This run uses the IHP SG13G2 PDK with a modified .lib file. The gates' delay, capacitance and power values were changed, so the results differ from those of the original IHP SG13G2. The other PDK files (.lef, .gds, wire RC) are unchanged.

===== config.mk =====
export PLATFORM = ihp-sg13g2
export DESIGN_NAME = exec_core
export DESIGN_NICKNAME = d
export VERILOG_FILES = /design/src/rtl/exec_core_pkg.sv /design/src/rtl/exec_core_alu32.sv /design/src/rtl/exec_core_alu_ctrl.sv /design/src/rtl/exec_core_regfile32.sv /design/src/rtl/exec_core.sv
export SDC_FILE = /design/constraint.sdc
export NUM_CORES = 2
export LEC_CHECK = 0
export BUFFER_PORTS_ARGS = -buffer_cell sg13g2_buf_4
export CORE_MARGIN = 20
export CORE_UTILIZATION = 33
export DETAILED_ROUTE_END_ITERATION = 10
export LIB_FILES = /design/modified/sg13g2_stdcell_typ_1p20V_25C.lib
export PLACE_DENSITY_LB_ADDON = 0.25
export SLEW_MARGIN = 10
export SYNTH_ARGS = -nofsm -noshare
export SYNTH_HDL_FRONTEND = slang
export SYNTH_SLANG_ARGS = --single-unit
export TNS_END_PERCENT = 100

===== constraint.sdc =====
create_clock -name clk -period 66.9 [get_ports clk]
set_clock_uncertainty 0.05 [all_clocks]
set_input_delay 13.38 -clock clk [delete_from_list [all_inputs] [get_ports clk]]
set_output_delay 13.38 -clock clk [all_outputs]
set_load 0.005 [all_outputs]

===== src/rtl/exec_core_pkg.sv =====
// Shared encodings for the execution core: ALU operation codes, ALUOp
// values from the main controller, and R-type funct fields.
package exec_core_pkg;

  typedef enum logic [2:0] {
    OP_AND = 3'b000,
    OP_OR  = 3'b001,
    OP_ADD = 3'b010,
    OP_SUB = 3'b110,
    OP_SLT = 3'b111
  } alu_op_e;

  localparam logic [1:0] ALUOP_MEM   = 2'b00;
  localparam logic [1:0] ALUOP_BEQ   = 2'b01;
  localparam logic [1:0] ALUOP_RTYPE = 2'b10;
  localparam logic [1:0] ALUOP_OTHER = 2'b11;

  localparam logic [5:0] FUNCT_ADD = 6'b100000;
  localparam logic [5:0] FUNCT_SUB = 6'b100010;
  localparam logic [5:0] FUNCT_AND = 6'b100100;
  localparam logic [5:0] FUNCT_OR  = 6'b100101;
  localparam logic [5:0] FUNCT_SLT = 6'b101010;

  localparam int ADDR_W = 5;

endpackage


===== src/rtl/exec_core_alu32.sv =====
// Combinational ALU: AND, OR, ADD, SUB and signed SLT with carry,
// overflow and zero flags.
module alu32
  import exec_core_pkg::*;
#(
  parameter int WIDTH = 32
) (
  input  logic [WIDTH-1:0] a_i,
  input  logic [WIDTH-1:0] b_i,
  input  logic [2:0]       op_i,
  output logic [WIDTH-1:0] result_o,
  output logic             cout_o,
  output logic             overflow_o,
  output logic             zero_o
);

  logic             subtract;
  logic [WIDTH-1:0] b_eff;
  logic [WIDTH:0]   sum;
  logic             add_ovf;
  logic             is_arith;

  // SLT shares the subtractor so its sign/overflow can form the compare.
  assign subtract = (op_i == OP_SUB) || (op_i == OP_SLT);
  assign b_eff    = subtract ? ~b_i : b_i;
  assign sum      = {1'b0, a_i} + {1'b0, b_eff} + {{WIDTH{1'b0}}, subtract};
  assign add_ovf  = (a_i[WIDTH-1] == b_eff[WIDTH-1]) && (sum[WIDTH-1] != a_i[WIDTH-1]);
  assign is_arith = (op_i == OP_ADD) || (op_i == OP_SUB);

  always_comb begin
    result_o = '0;
    case (op_i)
      OP_AND:  result_o = a_i & b_i;
      OP_OR:   result_o = a_i | b_i;
      OP_ADD:  result_o = sum[WIDTH-1:0];
      OP_SUB:  result_o = sum[WIDTH-1:0];
      OP_SLT:  result_o = {{(WIDTH-1){1'b0}}, sum[WIDTH-1] ^ add_ovf};
      default: result_o = sum[WIDTH-1:0];
    endcase
  end

  assign cout_o     = is_arith & sum[WIDTH];
  assign overflow_o = is_arith & add_ovf;
  assign zero_o     = (result_o == '0);

endmodule


===== src/rtl/exec_core_alu_ctrl.sv =====
// ALU-control decoder: maps ALUOp and funct to a 3-bit ALU operation.
module alu_ctrl
  import exec_core_pkg::*;
(
  input  logic [1:0] alu_op_i,
  input  logic [5:0] funct_i,
  output logic [2:0] operation_o
);

  always_comb begin
    operation_o = OP_ADD;
    case (alu_op_i)
      ALUOP_MEM:   operation_o = OP_ADD;
      ALUOP_BEQ:   operation_o = OP_SUB;
      ALUOP_RTYPE: begin
        case (funct_i)
          FUNCT_ADD: operation_o = OP_ADD;
          FUNCT_SUB: operation_o = OP_SUB;
          FUNCT_AND: operation_o = OP_AND;
          FUNCT_OR:  operation_o = OP_OR;
          FUNCT_SLT: operation_o = OP_SLT;
          default:   operation_o = OP_ADD;
        endcase
      end
      ALUOP_OTHER: operation_o = OP_ADD;
      default:     operation_o = OP_ADD;
    endcase
  end

endmodule


===== src/rtl/exec_core_regfile32.sv =====
// Register file: two combinational read ports, one write port, r0 hardwired
// to zero, asynchronous clear of every register.
module regfile32
  import exec_core_pkg::*;
#(
  parameter int WIDTH = 32,
  parameter int NREGS = 32
) (
  input  logic              clk,
  input  logic              reset,
  input  logic [ADDR_W-1:0] rs_addr_i,
  input  logic [ADDR_W-1:0] rt_addr_i,
  input  logic [ADDR_W-1:0] rd_addr_i,
  input  logic              we_i,
  input  logic [WIDTH-1:0]  wdata_i,
  output logic [WIDTH-1:0]  rd1_o,
  output logic [WIDTH-1:0]  rd2_o
);

  logic [WIDTH-1:0] regs_q [NREGS];

  for (genvar gi = 0; gi < NREGS; gi++) begin : g_reg
    if (gi == 0) begin : g_zero
      assign regs_q[gi] = '0;
    end else begin : g_store
      always_ff @(posedge clk or posedge reset) begin
        if (reset) begin
          regs_q[gi] <= '0;
        end else if (we_i && (rd_addr_i == ADDR_W'(gi))) begin
          regs_q[gi] <= wdata_i;
        end
      end
    end
  end

  // No bypass: a same-cycle write is only visible after the edge.
  assign rd1_o = regs_q[rs_addr_i];
  assign rd2_o = regs_q[rt_addr_i];

endmodule


===== src/rtl/exec_core.sv =====
// Single-cycle execution core: register file feeding the ALU, with the
// ALU result or an external word selected for write-back.
module exec_core
  import exec_core_pkg::*;
#(
  parameter int WIDTH = 32,
  parameter int NREGS = 32
) (
  input  logic             clk,
  input  logic             reset,
  input  logic [4:0]       rs_addr,
  input  logic [4:0]       rt_addr,
  input  logic [4:0]       rd_addr,
  input  logic             reg_write,
  input  logic             wr_src,
  input  logic [WIDTH-1:0] ext_wdata,
  input  logic             alu_op0,
  input  logic             alu_op1,
  input  logic [5:0]       funct,
  output logic [WIDTH-1:0] read_data1,
  output logic [WIDTH-1:0] read_data2,
  output logic [2:0]       operation,
  output logic [WIDTH-1:0] result,
  output logic             cout,
  output logic             overflow,
  output logic             zero
);

  logic [WIDTH-1:0] wdata;

  assign wdata = wr_src ? ext_wdata : result;

  regfile32 #(
    .WIDTH(WIDTH),
    .NREGS(NREGS)
  ) u_regfile (
    .clk       (clk),
    .reset     (reset),
    .rs_addr_i (rs_addr),
    .rt_addr_i (rt_addr),
    .rd_addr_i (rd_addr),
    .we_i      (reg_write),
    .wdata_i   (wdata),
    .rd1_o     (read_data1),
    .rd2_o     (read_data2)
  );

  alu_ctrl u_alu_ctrl (
    .alu_op_i    ({alu_op1, alu_op0}),
    .funct_i     (funct),
    .operation_o (operation)
  );

  alu32 #(
    .WIDTH(WIDTH)
  ) u_alu (
    .a_i        (read_data1),
    .b_i        (read_data2),
    .op_i       (operation),
    .result_o   (result),
    .cout_o     (cout),
    .overflow_o (overflow),
    .zero_o     (zero)
  );

endmodule


===== ihp-sg13g2_excerpts/config.mk =====
# Some lines of ihp-sg13g2/config.mk
# A value set with ?= is a default, which the design's own settings replace.
export DONT_USE_CELLS += \
sg13g2_lgcp_1 \
sg13g2_sighold \
sg13g2_slgcp_1 \
sg13g2_dfrbp_2
export MIN_ROUTING_LAYER    ?= Metal2
export MAX_ROUTING_LAYER    ?= Metal5

===== ihp-sg13g2_excerpts/tech.lef =====
# Some lines of ihp-sg13g2/lef/sg13g2_tech.lef
LAYER Metal2
  TYPE ROUTING ;
  DIRECTION VERTICAL ;
  PITCH 0.48 ;
  WIDTH 0.20 ;
END Metal2
LAYER Metal3
  TYPE ROUTING ;
  DIRECTION HORIZONTAL ;
  PITCH 0.42 ;
  WIDTH 0.20 ;
END Metal3
LAYER Metal4
  TYPE ROUTING ;
  DIRECTION VERTICAL ;
  PITCH 0.48 ;
  WIDTH 0.20 ;
END Metal4
LAYER Metal5
  TYPE ROUTING ;
  DIRECTION HORIZONTAL ;
  PITCH 0.42 ;
  WIDTH 0.20 ;
END Metal5
# Some lines of ihp-sg13g2/lef/sg13g2_stdcell.lef
SITE CoreSite
  CLASS CORE ;
  SIZE 0.48 BY 3.78 ;
END CoreSite

===== ihp-sg13g2_excerpts/setRC.tcl =====
# Some lines of ihp-sg13g2/setRC.tcl
# Resistance in kohm and capacitance in pF, per um of wire. Final timing uses extracted values instead.
set_layer_rc -layer Metal2 -resistance 2.53519E-03 -capacitance 1.69121E-04
set_layer_rc -layer Metal3 -resistance 1.54329E-03 -capacitance 1.82832E-04
set_layer_rc -layer Metal4 -resistance 6.31424E-04 -capacitance 1.66454E-04
set_layer_rc -layer Metal5 -resistance 6.84051E-04 -capacitance 8.57431E-05
set_wire_rc -signal -resistance 2.07259E-03 -capacitance 1.73072E-04
set_wire_rc -clock -resistance 2.48603E-03 -capacitance 1.44812E-04

===== ihp-sg13g2_excerpts/modified/cells.lib =====
/* modified .lib: these are not the original PDK's values */
/* An excerpt, not the whole library; the values are the modified ones that the flow read. It holds,
   for a selection of cell families, the type with the most total area after synthesis. It also
   covers part of the worst setup path after synthesis. Delay tables are given for some arcs of that
   path, cut to the rows and columns near its slews and loads. Where several tables fit an arc's
   edges, the slowest sets its delay; tables that set no delay on this path are left out. Further
   tables are examples, with their first few index points only. Everything else is left out. */
/* /design/modified/sg13g2_stdcell_typ_1p20V_25C.lib (modified) */
library (sg13g2_stdcell_typ_1p20V_25C) {
  delay_model : table_lookup;
  capacitive_load_unit (1,pf);
  leakage_power_unit : "1pW";
  time_unit : "1ns";
  voltage_unit : "1V";
  nom_voltage : 1.2;
  power_lut_template (POWER_7x7ds1) {
    variable_1 : input_transition_time;
    variable_2 : total_output_net_capacitance;
  }
  lu_table_template (TIMING_DELAY_7x7ds1) {
    variable_1 : input_net_transition;
    variable_2 : total_output_net_capacitance;
  }
  power_lut_template (passive_POWER_7x1ds1) {
    variable_1 : input_transition_time;
  }
  cell (sg13g2_a221oi_1) {
    area : 14.5152;
    cell_leakage_power : 137.335;
    pin (Y) {
      direction : "output";
      function : "!((A1*A2)+(B1*B2)+C1)";
    }
    pin (A1) {
      direction : "input";
      capacitance : 0.00439049;
      rise_capacitance : 0.00435305;
      fall_capacitance : 0.00442794;
    }
    pin (A2) {
      direction : "input";
      capacitance : 0.00444366;
      rise_capacitance : 0.00451512;
      fall_capacitance : 0.0043722;
    }
    pin (B1) {
      direction : "input";
      capacitance : 0.0043283;
      rise_capacitance : 0.00431599;
      fall_capacitance : 0.00434062;
    }
    pin (B2) {
      direction : "input";
      capacitance : 0.00447047;
      rise_capacitance : 0.00456617;
      fall_capacitance : 0.00437479;
    }
    pin (C1) {
      direction : "input";
      capacitance : 0.00422673;
      rise_capacitance : 0.00434139;
      fall_capacitance : 0.00411208;
    }
  }
  cell (sg13g2_a22oi_1) {
    area : 10.8486;
    pin (Y) {
      direction : "output";
      function : "!((A1*A2)+(B1*B2))";
      timing () {
        related_pin : "A2";
        timing_sense : negative_unate;
        timing_type : combinational;
        when : "(A1 * B1)";
        cell_rise (TIMING_DELAY_7x7ds1) {
          index_1 ("0.0186, 0.0966");
          index_2 ("0.001, 0.0234");
          values ( \
            "0.0374488, 0.117224", \
            "0.0557767, 0.13783" \
          );
        }
      }
    }
    pin (A1) {
      direction : "input";
      capacitance : 0.00459334;
      rise_capacitance : 0.00455924;
      fall_capacitance : 0.00462744;
    }
    pin (A2) {
      direction : "input";
      capacitance : 0.00458162;
      rise_capacitance : 0.00465765;
      fall_capacitance : 0.00450561;
    }
    pin (B1) {
      direction : "input";
      capacitance : 0.00449605;
      rise_capacitance : 0.00469907;
      fall_capacitance : 0.00429304;
    }
    pin (B2) {
      direction : "input";
      capacitance : 0.00446278;
      rise_capacitance : 0.00455661;
      fall_capacitance : 0.00436896;
    }
  }
  cell (sg13g2_and2_1) {
    area : 9.072;
    cell_leakage_power : 129.353;
    pin (X) {
      direction : "output";
      function : "(A*B)";
    }
    pin (A) {
      direction : "input";
      capacitance : 0.00251713;
      rise_capacitance : 0.00251893;
      fall_capacitance : 0.00251533;
    }
    pin (B) {
      direction : "input";
      capacitance : 0.00251076;
      rise_capacitance : 0.0025636;
      fall_capacitance : 0.00245791;
    }
  }
  cell (sg13g2_and3_1) {
    area : 12.7008;
    pin (X) {
      direction : "output";
      function : "(A*B*C)";
      timing () {
        related_pin : "C";
        timing_sense : positive_unate;
        timing_type : combinational;
        cell_rise (TIMING_DELAY_7x7ds1) {
          index_1 ("0.0966, 0.174");
          index_2 ("0.001, 0.0234");
          values ( \
            "0.14388, 0.226732", \
            "0.166529, 0.25097" \
          );
        }
      }
    }
    pin (A) {
      direction : "input";
      capacitance : 0.00251036;
      rise_capacitance : 0.00250331;
      fall_capacitance : 0.0025174;
    }
    pin (B) {
      direction : "input";
      capacitance : 0.00248927;
      rise_capacitance : 0.00253096;
      fall_capacitance : 0.00244757;
    }
    pin (C) {
      direction : "input";
      capacitance : 0.00249726;
      rise_capacitance : 0.00255084;
      fall_capacitance : 0.00244367;
    }
  }
  cell (sg13g2_buf_1) {
    area : 7.2576;
    cell_leakage_power : 135.69;
    pin (X) {
      direction : "output";
      function : "A";
    }
    pin (A) {
      direction : "input";
      capacitance : 0.00248973;
      rise_capacitance : 0.002522;
      fall_capacitance : 0.00245746;
    }
  }
  cell (sg13g2_buf_8) {
    area : 23.5872;
    pin (X) {
      direction : "output";
      function : "A";
      timing () {
        related_pin : "A";
        timing_sense : positive_unate;
        timing_type : combinational;
        cell_rise (TIMING_DELAY_7x7ds1) {
          index_1 ("0.0186, 0.0966, 0.174");
          index_2 ("0.001, 0.1872");
          values ( \
            "0.0536356, 0.123563", \
            "0.0899314, 0.160987", \
            "0.113545, 0.186486" \
          );
        }
      }
    }
    pin (A) {
      direction : "input";
      capacitance : 0.00942236;
      rise_capacitance : 0.00957974;
      fall_capacitance : 0.00926499;
    }
  }
  cell (sg13g2_dfrbpq_1) {
    area : 48.9888;
    cell_leakage_power : 490.095;
    pin (Q) {
      direction : "output";
      function : "IQ";
      timing () {
        related_pin : "CLK";
        timing_sense : non_unate;
        timing_type : rising_edge;
        cell_rise (TIMING_DELAY_7x7ds1) {
          index_1 ("0.0186, 0.0966");
          index_2 ("0.001, 0.0234");
          values ( \
            "0.168817, 0.23928", \
            "0.209394, 0.280478" \
          );
        }
      }
    }
    pin (CLK) {
      direction : "input";
      capacitance : 0.00299125;
      rise_capacitance : 0.0032069;
      fall_capacitance : 0.00273967;
      internal_power () {
        rise_power (passive_POWER_7x1ds1) {
          index_1 ("0.0186, 0.0966");
          values ( \
            "0.012041, 0.0116199" \
          );
        }
      }
    }
    pin (D) {
      direction : "input";
      capacitance : 0.00153319;
      rise_capacitance : 0.00152229;
      fall_capacitance : 0.0015441;
    }
    pin (RESET_B) {
      direction : "input";
      capacitance : 0.00549359;
      rise_capacitance : 0.00550432;
      fall_capacitance : 0.00548465;
    }
    ff (IQ,IQN) {
      clear : "RESET_B'";
      clocked_on : "CLK";
      next_state : "D";
    }
  }
  cell (sg13g2_inv_1) {
    area : 5.4432;
    cell_leakage_power : 62.3732;
    pin (Y) {
      direction : "output";
      function : "!(A)";
      timing () {
        related_pin : "A";
        timing_sense : negative_unate;
        timing_type : combinational;
        cell_rise (TIMING_DELAY_7x7ds1) {
          index_1 ("0.0186, 0.0966");
          index_2 ("0.001, 0.0234");
          values ( \
            "0.0234438, 0.0967825", \
            "0.0454101, 0.145212" \
          );
        }
      }
    }
    pin (A) {
      direction : "input";
      capacitance : 0.00372769;
      rise_capacitance : 0.00379496;
      fall_capacitance : 0.00366042;
    }
  }
  cell (sg13g2_mux4_1) {
    area : 38.1024;
    cell_leakage_power : 302.234;
    pin (X) {
      direction : "output";
      function : "(A0*(!S0*!S1))+(A1*(S0*!S1))+(A2*(!S0*S1))+(A3*(S0*S1))";
      timing () {
        related_pin : "S0";
        timing_sense : negative_unate;
        timing_type : combinational;
        when : "(A2 * !A3 * S1)";
        cell_fall (TIMING_DELAY_7x7ds1) {
          index_1 ("0.0186, 0.0966, 0.174");
          index_2 ("0.001, 0.0234, 0.039");
          values ( \
            "0.126643, 0.179256, 0.205403", \
            "0.152378, 0.2049, 0.231117", \
            "0.168795, 0.22126, 0.247192" \
          );
        }
      }
      internal_power () {
        related_pin : "S1";
        rise_power (POWER_7x7ds1) {
          index_1 ("0.0186, 0.0966, 0.174");
          index_2 ("0.001, 0.0234, 0.039");
          values ( \
            "0.00870067, 0.00905073, 0.0091042", \
            "0.00904395, 0.00946796, 0.0094958", \
            "0.00936213, 0.00968283, 0.00976707" \
          );
        }
      }
    }
    pin (A0) {
      direction : "input";
      capacitance : 0.00328323;
      rise_capacitance : 0.00333454;
      fall_capacitance : 0.00323193;
    }
    pin (A1) {
      direction : "input";
      capacitance : 0.00325649;
      rise_capacitance : 0.00330465;
      fall_capacitance : 0.00320835;
    }
    pin (A2) {
      direction : "input";
      capacitance : 0.00328164;
      rise_capacitance : 0.0033309;
      fall_capacitance : 0.00323237;
    }
    pin (A3) {
      direction : "input";
      capacitance : 0.00335452;
      rise_capacitance : 0.0034024;
      fall_capacitance : 0.00330662;
    }
    pin (S0) {
      direction : "input";
      capacitance : 0.00973356;
      rise_capacitance : 0.0116002;
      fall_capacitance : 0.00786694;
    }
    pin (S1) {
      direction : "input";
      capacitance : 0.0059213;
      rise_capacitance : 0.00598649;
      fall_capacitance : 0.0058561;
    }
  }
  cell (sg13g2_nand2_1) {
    area : 7.2576;
    cell_leakage_power : 67.4338;
    pin (Y) {
      direction : "output";
      function : "!(A*B)";
    }
    pin (A) {
      direction : "input";
      capacitance : 0.0041846;
      rise_capacitance : 0.00424508;
      fall_capacitance : 0.00412412;
    }
    pin (B) {
      direction : "input";
      capacitance : 0.00431827;
      rise_capacitance : 0.00448924;
      fall_capacitance : 0.00414729;
    }
  }
  cell (sg13g2_nand4_1) {
    area : 10.8864;
    pin (Y) {
      direction : "output";
      function : "!(A*B*C*D)";
      timing () {
        related_pin : "B";
        timing_sense : negative_unate;
        timing_type : combinational;
        cell_fall (TIMING_DELAY_7x7ds1) {
          index_1 ("0.0966, 0.174, 0.3294");
          index_2 ("0.001, 0.0234, 0.039");
          values ( \
            "0.0621469, 0.179984, 0.258662", \
            "0.073943, 0.199421, 0.278677", \
            "0.0909875, 0.23477, 0.317334" \
          );
        }
      }
    }
    pin (A) {
      direction : "input";
      capacitance : 0.00416299;
      rise_capacitance : 0.00420858;
      fall_capacitance : 0.00411739;
    }
    pin (B) {
      direction : "input";
      capacitance : 0.00436499;
      rise_capacitance : 0.00450512;
      fall_capacitance : 0.00422485;
    }
    pin (C) {
      direction : "input";
      capacitance : 0.00439215;
      rise_capacitance : 0.00455071;
      fall_capacitance : 0.00423359;
    }
    pin (D) {
      direction : "input";
      capacitance : 0.00434904;
      rise_capacitance : 0.00452584;
      fall_capacitance : 0.00417226;
    }
  }
  cell (sg13g2_nor2_1) {
    area : 7.2576;
    cell_leakage_power : 91.2159;
    pin (Y) {
      direction : "output";
      function : "!(A+B)";
    }
    pin (A) {
      direction : "input";
      capacitance : 0.00398329;
      rise_capacitance : 0.00394596;
      fall_capacitance : 0.00402063;
    }
    pin (B) {
      direction : "input";
      capacitance : 0.00382397;
      rise_capacitance : 0.00392053;
      fall_capacitance : 0.0037274;
    }
  }
  cell (sg13g2_nor4_1) {
    area : 10.8864;
    pin (Y) {
      direction : "output";
      function : "!(A+B+C+D)";
      timing () {
        related_pin : "B";
        timing_sense : negative_unate;
        timing_type : combinational;
        cell_rise (TIMING_DELAY_7x7ds1) {
          index_1 ("0.0186, 0.0966");
          index_2 ("0.001, 0.0234, 0.039");
          values ( \
            "0.100985, 0.343813, 0.510563", \
            "0.123792, 0.367737, 0.535033" \
          );
        }
      }
    }
    pin (A) {
      direction : "input";
      capacitance : 0.00391264;
      rise_capacitance : 0.00386764;
      fall_capacitance : 0.00395763;
    }
    pin (B) {
      direction : "input";
      capacitance : 0.00393393;
      rise_capacitance : 0.00392197;
      fall_capacitance : 0.00394588;
    }
    pin (C) {
      direction : "input";
      capacitance : 0.00389375;
      rise_capacitance : 0.00391188;
      fall_capacitance : 0.00387561;
    }
    pin (D) {
      direction : "input";
      capacitance : 0.00371069;
      rise_capacitance : 0.00383104;
      fall_capacitance : 0.00359036;
    }
  }
  cell (sg13g2_o21ai_1) {
    area : 9.072;
    cell_leakage_power : 167.165;
    pin (Y) {
      direction : "output";
      function : "!((A1+A2)*B1)";
      timing () {
        related_pin : "A1";
        timing_sense : negative_unate;
        timing_type : combinational;
        cell_rise (TIMING_DELAY_7x7ds1) {
          index_1 ("0.0186, 0.0966");
          index_2 ("0.001, 0.0234");
          values ( \
            "0.0614942, 0.205737", \
            "0.0877204, 0.235549" \
          );
        }
      }
      internal_power () {
        related_pin : "B1";
        rise_power (POWER_7x7ds1) {
          index_1 ("0.0186, 0.0966");
          index_2 ("0.001, 0.0234");
          values ( \
            "0.00179519, 0.00233957", \
            "0.00163261, 0.00208938" \
          );
        }
      }
    }
    pin (A1) {
      direction : "input";
      capacitance : 0.00488875;
      rise_capacitance : 0.00502306;
      fall_capacitance : 0.00475443;
    }
    pin (A2) {
      direction : "input";
      capacitance : 0.00484387;
      rise_capacitance : 0.00511493;
      fall_capacitance : 0.00457281;
    }
    pin (B1) {
      direction : "input";
      capacitance : 0.00465396;
      rise_capacitance : 0.00478445;
      fall_capacitance : 0.00452348;
    }
  }
  cell (sg13g2_or3_1) {
    area : 12.7008;
    cell_leakage_power : 99.9769;
    pin (X) {
      direction : "output";
      function : "(A+B+C)";
      timing () {
        related_pin : "B";
        timing_sense : positive_unate;
        timing_type : combinational;
        cell_fall (TIMING_DELAY_7x7ds1) {
          index_1 ("0.0186, 0.0966, 0.174");
          index_2 ("0.001, 0.0234");
          values ( \
            "0.122983, 0.19497", \
            "0.150021, 0.222266", \
            "0.170082, 0.243846" \
          );
        }
      }
    }
    pin (A) {
      direction : "input";
      capacitance : 0.00295742;
      rise_capacitance : 0.00296948;
      fall_capacitance : 0.00294537;
    }
    pin (B) {
      direction : "input";
      capacitance : 0.0028815;
      rise_capacitance : 0.00292339;
      fall_capacitance : 0.0028396;
    }
    pin (C) {
      direction : "input";
      capacitance : 0.00273951;
      rise_capacitance : 0.0028493;
      fall_capacitance : 0.00262973;
    }
  }
  cell (sg13g2_xnor2_1) {
    area : 14.5152;
    cell_leakage_power : 132.442;
    pin (Y) {
      direction : "output";
      function : "!(A^B)";
      timing () {
        related_pin : "B";
        timing_sense : non_unate;
        timing_type : combinational;
        cell_fall (TIMING_DELAY_7x7ds1) {
          index_1 ("0.0966, 0.174");
          index_2 ("0.001, 0.0234");
          values ( \
            "0.0607775, 0.15621", \
            "0.0749906, 0.184214" \
          );
        }
      }
    }
    pin (A) {
      direction : "input";
      capacitance : 0.00832025;
      rise_capacitance : 0.00836937;
      fall_capacitance : 0.00827113;
    }
    pin (B) {
      direction : "input";
      capacitance : 0.0075307;
      rise_capacitance : 0.00756222;
      fall_capacitance : 0.00749917;
    }
  }
}

The following results are with the modified .lib, not the original.
; ---- Cells and area after synthesis, for the excerpt's cell types
[synth_cell_usage]
columns = cell, n, area_um2
row1 = dfrbpq_1, 992, 48596.9
row2 = mux4_1, 351, 13373.9
row3 = o21ai_1, 1143, 10369.3
row4 = nand2_1, 1085, 7874.5
row5 = buf_1, 367, 2663.5
row6 = buf_8, 85, 2004.9
row7 = nor2_1, 216, 1567.6
row8 = a221oi_1, 107, 1553.1
row9 = xnor2_1, 67, 972.5
row10 = a22oi_1, 68, 737.7
row11 = nor4_1, 45, 489.9
row12 = and2_1, 39, 353.8
row13 = inv_1, 53, 288.5
row14 = or3_1, 19, 241.3
row15 = nand4_1, 13, 141.5
row16 = and3_1, 10, 127.0
row17 = types not in the excerpt (24), 1255, 16391.3
row18 = total, 5915, 107747.4

; ---- Cell delays on the worst setup path before layout
; No wires, ideal clock.
[synth_launch]
path_kind = input port to output port
input_arrival_ns = 13.3800
[synth_path_arcs]
columns = cell, pins, edge_in_out, input_transition_ns, fanout, output_load_pF, cell_delay_ns
row1 = buf_8, A to X, rise to rise, 0.0000, 6, 0.0480, 0.0626
row2 = buf_16, A to X, rise to rise, 0.0349, 10, 0.0844, 0.0772
row3 = buf_16, A to X, rise to rise, 0.0340, 10, 0.0858, 0.0770
row4 = buf_16, A to X, rise to rise, 0.0343, 10, 0.0875, 0.0775
row5 = buf_8, A to X, rise to rise, 0.0347, 10, 0.1028, 0.0995
row6 = buf_8, A to X, rise to rise, 0.0615, 10, 0.0909, 0.1077
row7 = mux4_1, S0 to X, rise to fall, 0.0568, 1, 0.0045, 0.1475
row8 = a22oi_1, A2 to Y, fall to rise, 0.0280, 1, 0.0025, 0.0450
row9 = and4_1, B to X, rise to rise, 0.0383, 1, 0.0025, 0.1534
row10 = buf_1, A to X, rise to rise, 0.0405, 4, 0.0240, 0.1215
row11 = xnor2_1, B to Y, rise to rise, 0.1020, 2, 0.0120, 0.1320
row12 = xnor2_1, B to Y, rise to fall, 0.1231, 2, 0.0111, 0.1108
row13 = or3_1, B to X, fall to fall, 0.0813, 1, 0.0028, 0.1506
row14 = buf_2, A to X, fall to fall, 0.0326, 4, 0.0162, 0.0845
row15 = nor3_1, C to Y, fall to rise, 0.0365, 2, 0.0071, 0.1054
row16 = and3_1, C to X, rise to rise, 0.1175, 1, 0.0043, 0.1624
row17 = a221oi_1, C1 to Y, rise to fall, 0.0417, 3, 0.0113, 0.0361
row18 = o21ai_1, A1 to Y, fall to rise, 0.0726, 3, 0.0130, 0.1586
row19 = nor2b_1, B_N to Y, rise to rise, 0.1518, 1, 0.0076, 0.1450
row20 = xnor2_1, B to Y, rise to rise, 0.0798, 1, 0.0051, 0.0953
row21 = o21ai_1, A2 to Y, rise to fall, 0.0730, 3, 0.0135, 0.1038
row22 = nor4_1, B to Y, fall to rise, 0.0947, 1, 0.0045, 0.1614
row23 = nand4_1, B to Y, rise to fall, 0.1339, 1, 0.0039, 0.0834
row24 = nor4_1, C to Y, fall to rise, 0.0612, 1, 0.0050, 0.1443
[synth_capture]
t_arrival_ns = 16.0226
required_time_ns = 53.4700
setup_slack_ns = 37.4474

The following results are with the modified .lib, not the original.
==> results.env <==
RUN_STATUS='finished, violations left'
VIOLATIONS='fanout limit'
FINAL_DESIGN_AREA_NO_FILL_MM2=0.117
MAX_SLEW_MARGIN=0.464
CLK-INSERTION-DELAY-LATE_NS=0.43
PLACEMENT_ROWS=150
WORST-SLEW-PIN-TRANSITION_NS=1.34
FILL_CELLS=20256
H-TREE-DEPTH=5
CTS.SINK_COUNT=992
MULTIINPUTGATEAREA_MM2=0.0511
SLEW_VIOLATIONS=0
HOLD_BUFFERS=0
DESIGN.DIE.AREA_MM2=0.374
N_TAP_CELL=0
PLACEABLECOREAREA_MM2=0.324
CP-END-KIND='output pin'
SYNTH_SEQ_CELLS=992
PLACE.DETAILED.HPWL_UM=247000
GRT_START_MAX_NET_PINS=17
SETUP_VIOL=0
YOSYSWARNINGCOUNT=1
SYNTHESIS.INSTANCES=5915
GR-USAGE-ALL-LAYERS=0.106
CTSLONGESTPATHBUFFERS=4
TIMING_WORST_SETUP_PATH_TYPE='in2out'
WORSTHOLDPATHTYPE='reg2reg'
FLOORPLAN.INITIALDENSITY=0.333
PEAK_IR_DROP_ON_THE_VDD_NETWORK_V=0.000527
TOTAL_GLOBAL_ROUTING_OVERFLOW=0
P_INT_W=0.00172
CRITPATHLAUNCH='rt_addr[0]'
CRITPATHREQUIREDTIME_NS=53.47
FRACTION_OF_LAYOUT_CELLS_WITH_A_SIZE_SUFFIX_ABOVE_1=0.0578
CTS_SETUP_BUFFERS=0
POST_DP_CELL_AREA_MM2=0.109
COMB_POWER_SHARE=0.230
LAYOUT_TOP_REGISTERS='u_regfile.regs_q (992)'
YOSYS_MOST_USED_DFF='sg13g2_dfrbpq_1'
VIA_PER_INST=7.74
TIMING.CRITICAL_PATH.ARRIVAL_NS=19.44
SWITCHING_SHARE=0.259
DETAILEDROUTE.FIRSTPASSITERATIONCOUNT=5
PWR-SHARE-SEQ=0.528
MAPPEDNETLISTAREA_MM2=0.108
CRIT-REG2REG-LAUNCH='u_regfile.regs_q[673]'
WHS_PATH_DEPTH=2
TOP_USAGE_LAYER='Metal2'
CLK_PIN_SLEW_NS=0.02
PWR-SHARE-CLK=0.242
SETUP.WORST_PATH.END='zero'
FIN_CRIT_NS=32.87
CRITICAL-PATH-MAX-STAGE-DELAY_NS=0.52
ANT_NETS=0
CRIT_PATH_START_KIND='input pin'
FINAL_HOLD_VIOL_COUNT=0
YOSYS.CELL_TYPES.COUNT=40
DRV.MAX_CAP_VIOLATION_COUNT=0
RSZ0062_AT_GRT='no'
BIGGEST_REGISTER='u_regfile.regs_q'
LEAKAGEPOWER_nW=11800
CTS_TREE='done'
CP_SLOWEST_CELL='sg13g2_nand4_1'
LAYOUT_STAGE_AREA_GROWTH_OVER_THE_SYNTHESIS_RESULT_PCT=8.74
REGISTER_AREA_MM2=0.0486
TOTALWIRELENGTH_UM=317000
POST_CTS_RESIZED=0
PRE_CTS_WS_NS=34.06
TIMING.REG2REG.WORST_PATH_DEPTH=21
SWITCHING_POWER_W=0.000605
ROUTE.DETAILED.DRC=0
GRTUSAGEMETAL4=0.00239
HOLDWS_NS=0.253
GRT_ANTENNA_BEFORE_REPAIR=2
CTS-BUFFERS-INSERTED=173
I_O_BUFFERS=160
HIGHEST_ATTAINABLE_CLOCK_FREQUENCY_GHz=0.0304
DRV_FANOUT=1
GRT_USE_METAL2=0.249
POSTSYNTHAREAPERCELL_UM2=18.2
LAYOUT.CORE_UTILIZATION=0.362
CLOCK_TREE_ROOT_DRIVER_CELL='sg13g2_buf_16'
SYN_NETS=5974
SETUP_SLACK_NS=34.03
TIMING.SETUP.TNS_NS=0
DIE_X_UM=611
MOST_FREQUENT_CELL_ON_THE_CRITICAL_PATH='sg13g2_buf_1'
DETAILEDROUTE.FIRSTITERATIONVIOLATIONS=3512
FIRST_GLOBAL_VIAS=48855
NUMBER_OF_FLIP_FLOPS_IN_THE_LARGEST_REGISTER=992
POST-ROUTE-PERIOD-UTIL=0.491
PLACE_CONGESTION=0.479
GR-USAGE-METAL3=0.179
VIAS_AFTER_DETAILED_ROUTING=50185
NETS=6542
CRITPATHMAXFANOUT=8
REG2REG_TO='u_regfile.regs_q[764]'
SYNTH_SEQ_AREA_SHARE=0.451
SETUP.REG_TO_REG.WORST_SLACK_NS=61.55
WL_PER_CELL_UM=48.9
FIRST_PASS_GRT_WIRE_LENGTH_UM=441000
IO_PINS=161
DIE_HEIGHT_UM=611
PWR_DENSITY_CELL_mW_PER_MM2=20.0
cells in the mapped netlist (71+ instances only):
library cell / number / area [um^2]
sg13g2_nor2_1: 216 / 1570
sg13g2_nand3_1: 84 / 762
sg13g2_mux4_1: 351 / 13400
sg13g2_buf_8: 85 / 2000
sg13g2_buf_1: 367 / 2660
sg13g2_nand2b_1: 146 / 1320
sg13g2_mux2_1: 398 / 7220
sg13g2_nand2_1: 1085 / 7870
sg13g2_dfrbpq_1: 992 / 48600
sg13g2_nor3_1: 77 / 699
sg13g2_a21oi_1: 124 / 1120
sg13g2_o21ai_1: 1143 / 10400
sg13g2_a221oi_1: 107 / 1550
sg13g2_buf_4: 71 / 1030
sg13g2_buf_2: 151 / 1370
kinds of logic (layout without fill, tap and decap cells):
family | Yosys count | count (layout) | share of synthesized area
xor+xnor | 80 | 80 | 0.0108
compound gates | 1481 | 1481 | 0.133
mux | 749 | 749 | 0.191
simple gates | 1861 | 1861 | 0.140
other cells | 0 | 1 | 0
flops | 992 | 992 | 0.451
buf+inv | 752 | 1322 | 0.0745
layout by cell type (no fill, tap or decap), types with 19 or more instances in the layout:
master	count
sg13g2_and2_1	39
sg13g2_nand2b_1	146
sg13g2_or2_1	21
sg13g2_nor2_1	216
sg13g2_nand3b_1	19
sg13g2_inv_1	53
sg13g2_xnor2_1	67
sg13g2_nand2_1	1085
sg13g2_a221oi_1	107
sg13g2_buf_4	160
sg13g2_nor2b_1	43
sg13g2_dfrbpq_1	992
sg13g2_nor4_1	45
sg13g2_mux4_1	351
sg13g2_buf_1	919
sg13g2_mux2_1	398
sg13g2_buf_16	177
sg13g2_a21o_1	33
sg13g2_or3_1	19
sg13g2_nor3_1	77
sg13g2_o21ai_1	1143
sg13g2_a21oi_1	124
sg13g2_nand3_1	84
sg13g2_a22oi_1	68
power by group through the flow:
stage | Clock, W | Sequential (W) | Combinational [W]
2_1_floorplan | 0 | 0.00128 | 0.000415
3_3_place_gp | 0 | 0.00123 | 0.000529
3_5_place_dp | 0 | 0.00124 | 0.000533
4_1_cts | 0.000553 | 0.00123 | 0.000535
5_1_grt | 0.000576 | 0.00125 | 0.000581
6_report | 0.000566 | 0.00123 | 0.000538
through the flow:
stage,cells,total power (W)
final,6486,0.00234
after global routing,6485,0.00240
after CTS,6485,0.00232
after detailed placement,6308,0.00177
after global placement,6308,0.00176
after floorplan,5915,0.00170
worst max-delay path, delay by kind of cell:
kind | cells | cell delay [ns]
multiplexers | 1 | 0.18
AND/OR/NAND/NOR | 9 | 1.57
buffers and inverters | 13 | 3.27
XOR/XNOR | 3 | 0.64
AO/OA/AOI/OAI | 3 | 0.36
worst min-delay path by stage:
stage	from	to	slack (ns)
after floorplan	u_regfile.regs_q[550]	u_regfile.regs_q[550]	0.23
after global placement	u_regfile.regs_q[868]	u_regfile.regs_q[868]	0.24
after detailed placement	u_regfile.regs_q[876]	u_regfile.regs_q[876]	0.25
after CTS	u_regfile.regs_q[755]	u_regfile.regs_q[755]	0.25
after global routing	u_regfile.regs_q[158]	u_regfile.regs_q[158]	0.26
final	u_regfile.regs_q[158]	u_regfile.regs_q[158]	0.25
cell type report:
cell class,count,area share
Antenna cell,1,0.0000465
Timing Repair Buffer,1079,0.0767
Multi-Input combinational cell,4171,0.436
Sequential cell,992,0.415
Inverter,66,0.00352
Clock buffer,177,0.0685
layer usage:
| layer | wire, um | vias to the layer above |
|---|---|---|
| Metal1 | - | 23318 |
| Metal2 | 155000 | 25162 |
| Metal3 | 149000 | 1673 |
| Metal4 | 13800 | 32 |
| Metal5 | 336 | - |
Power figures use the tool's default switching activity.
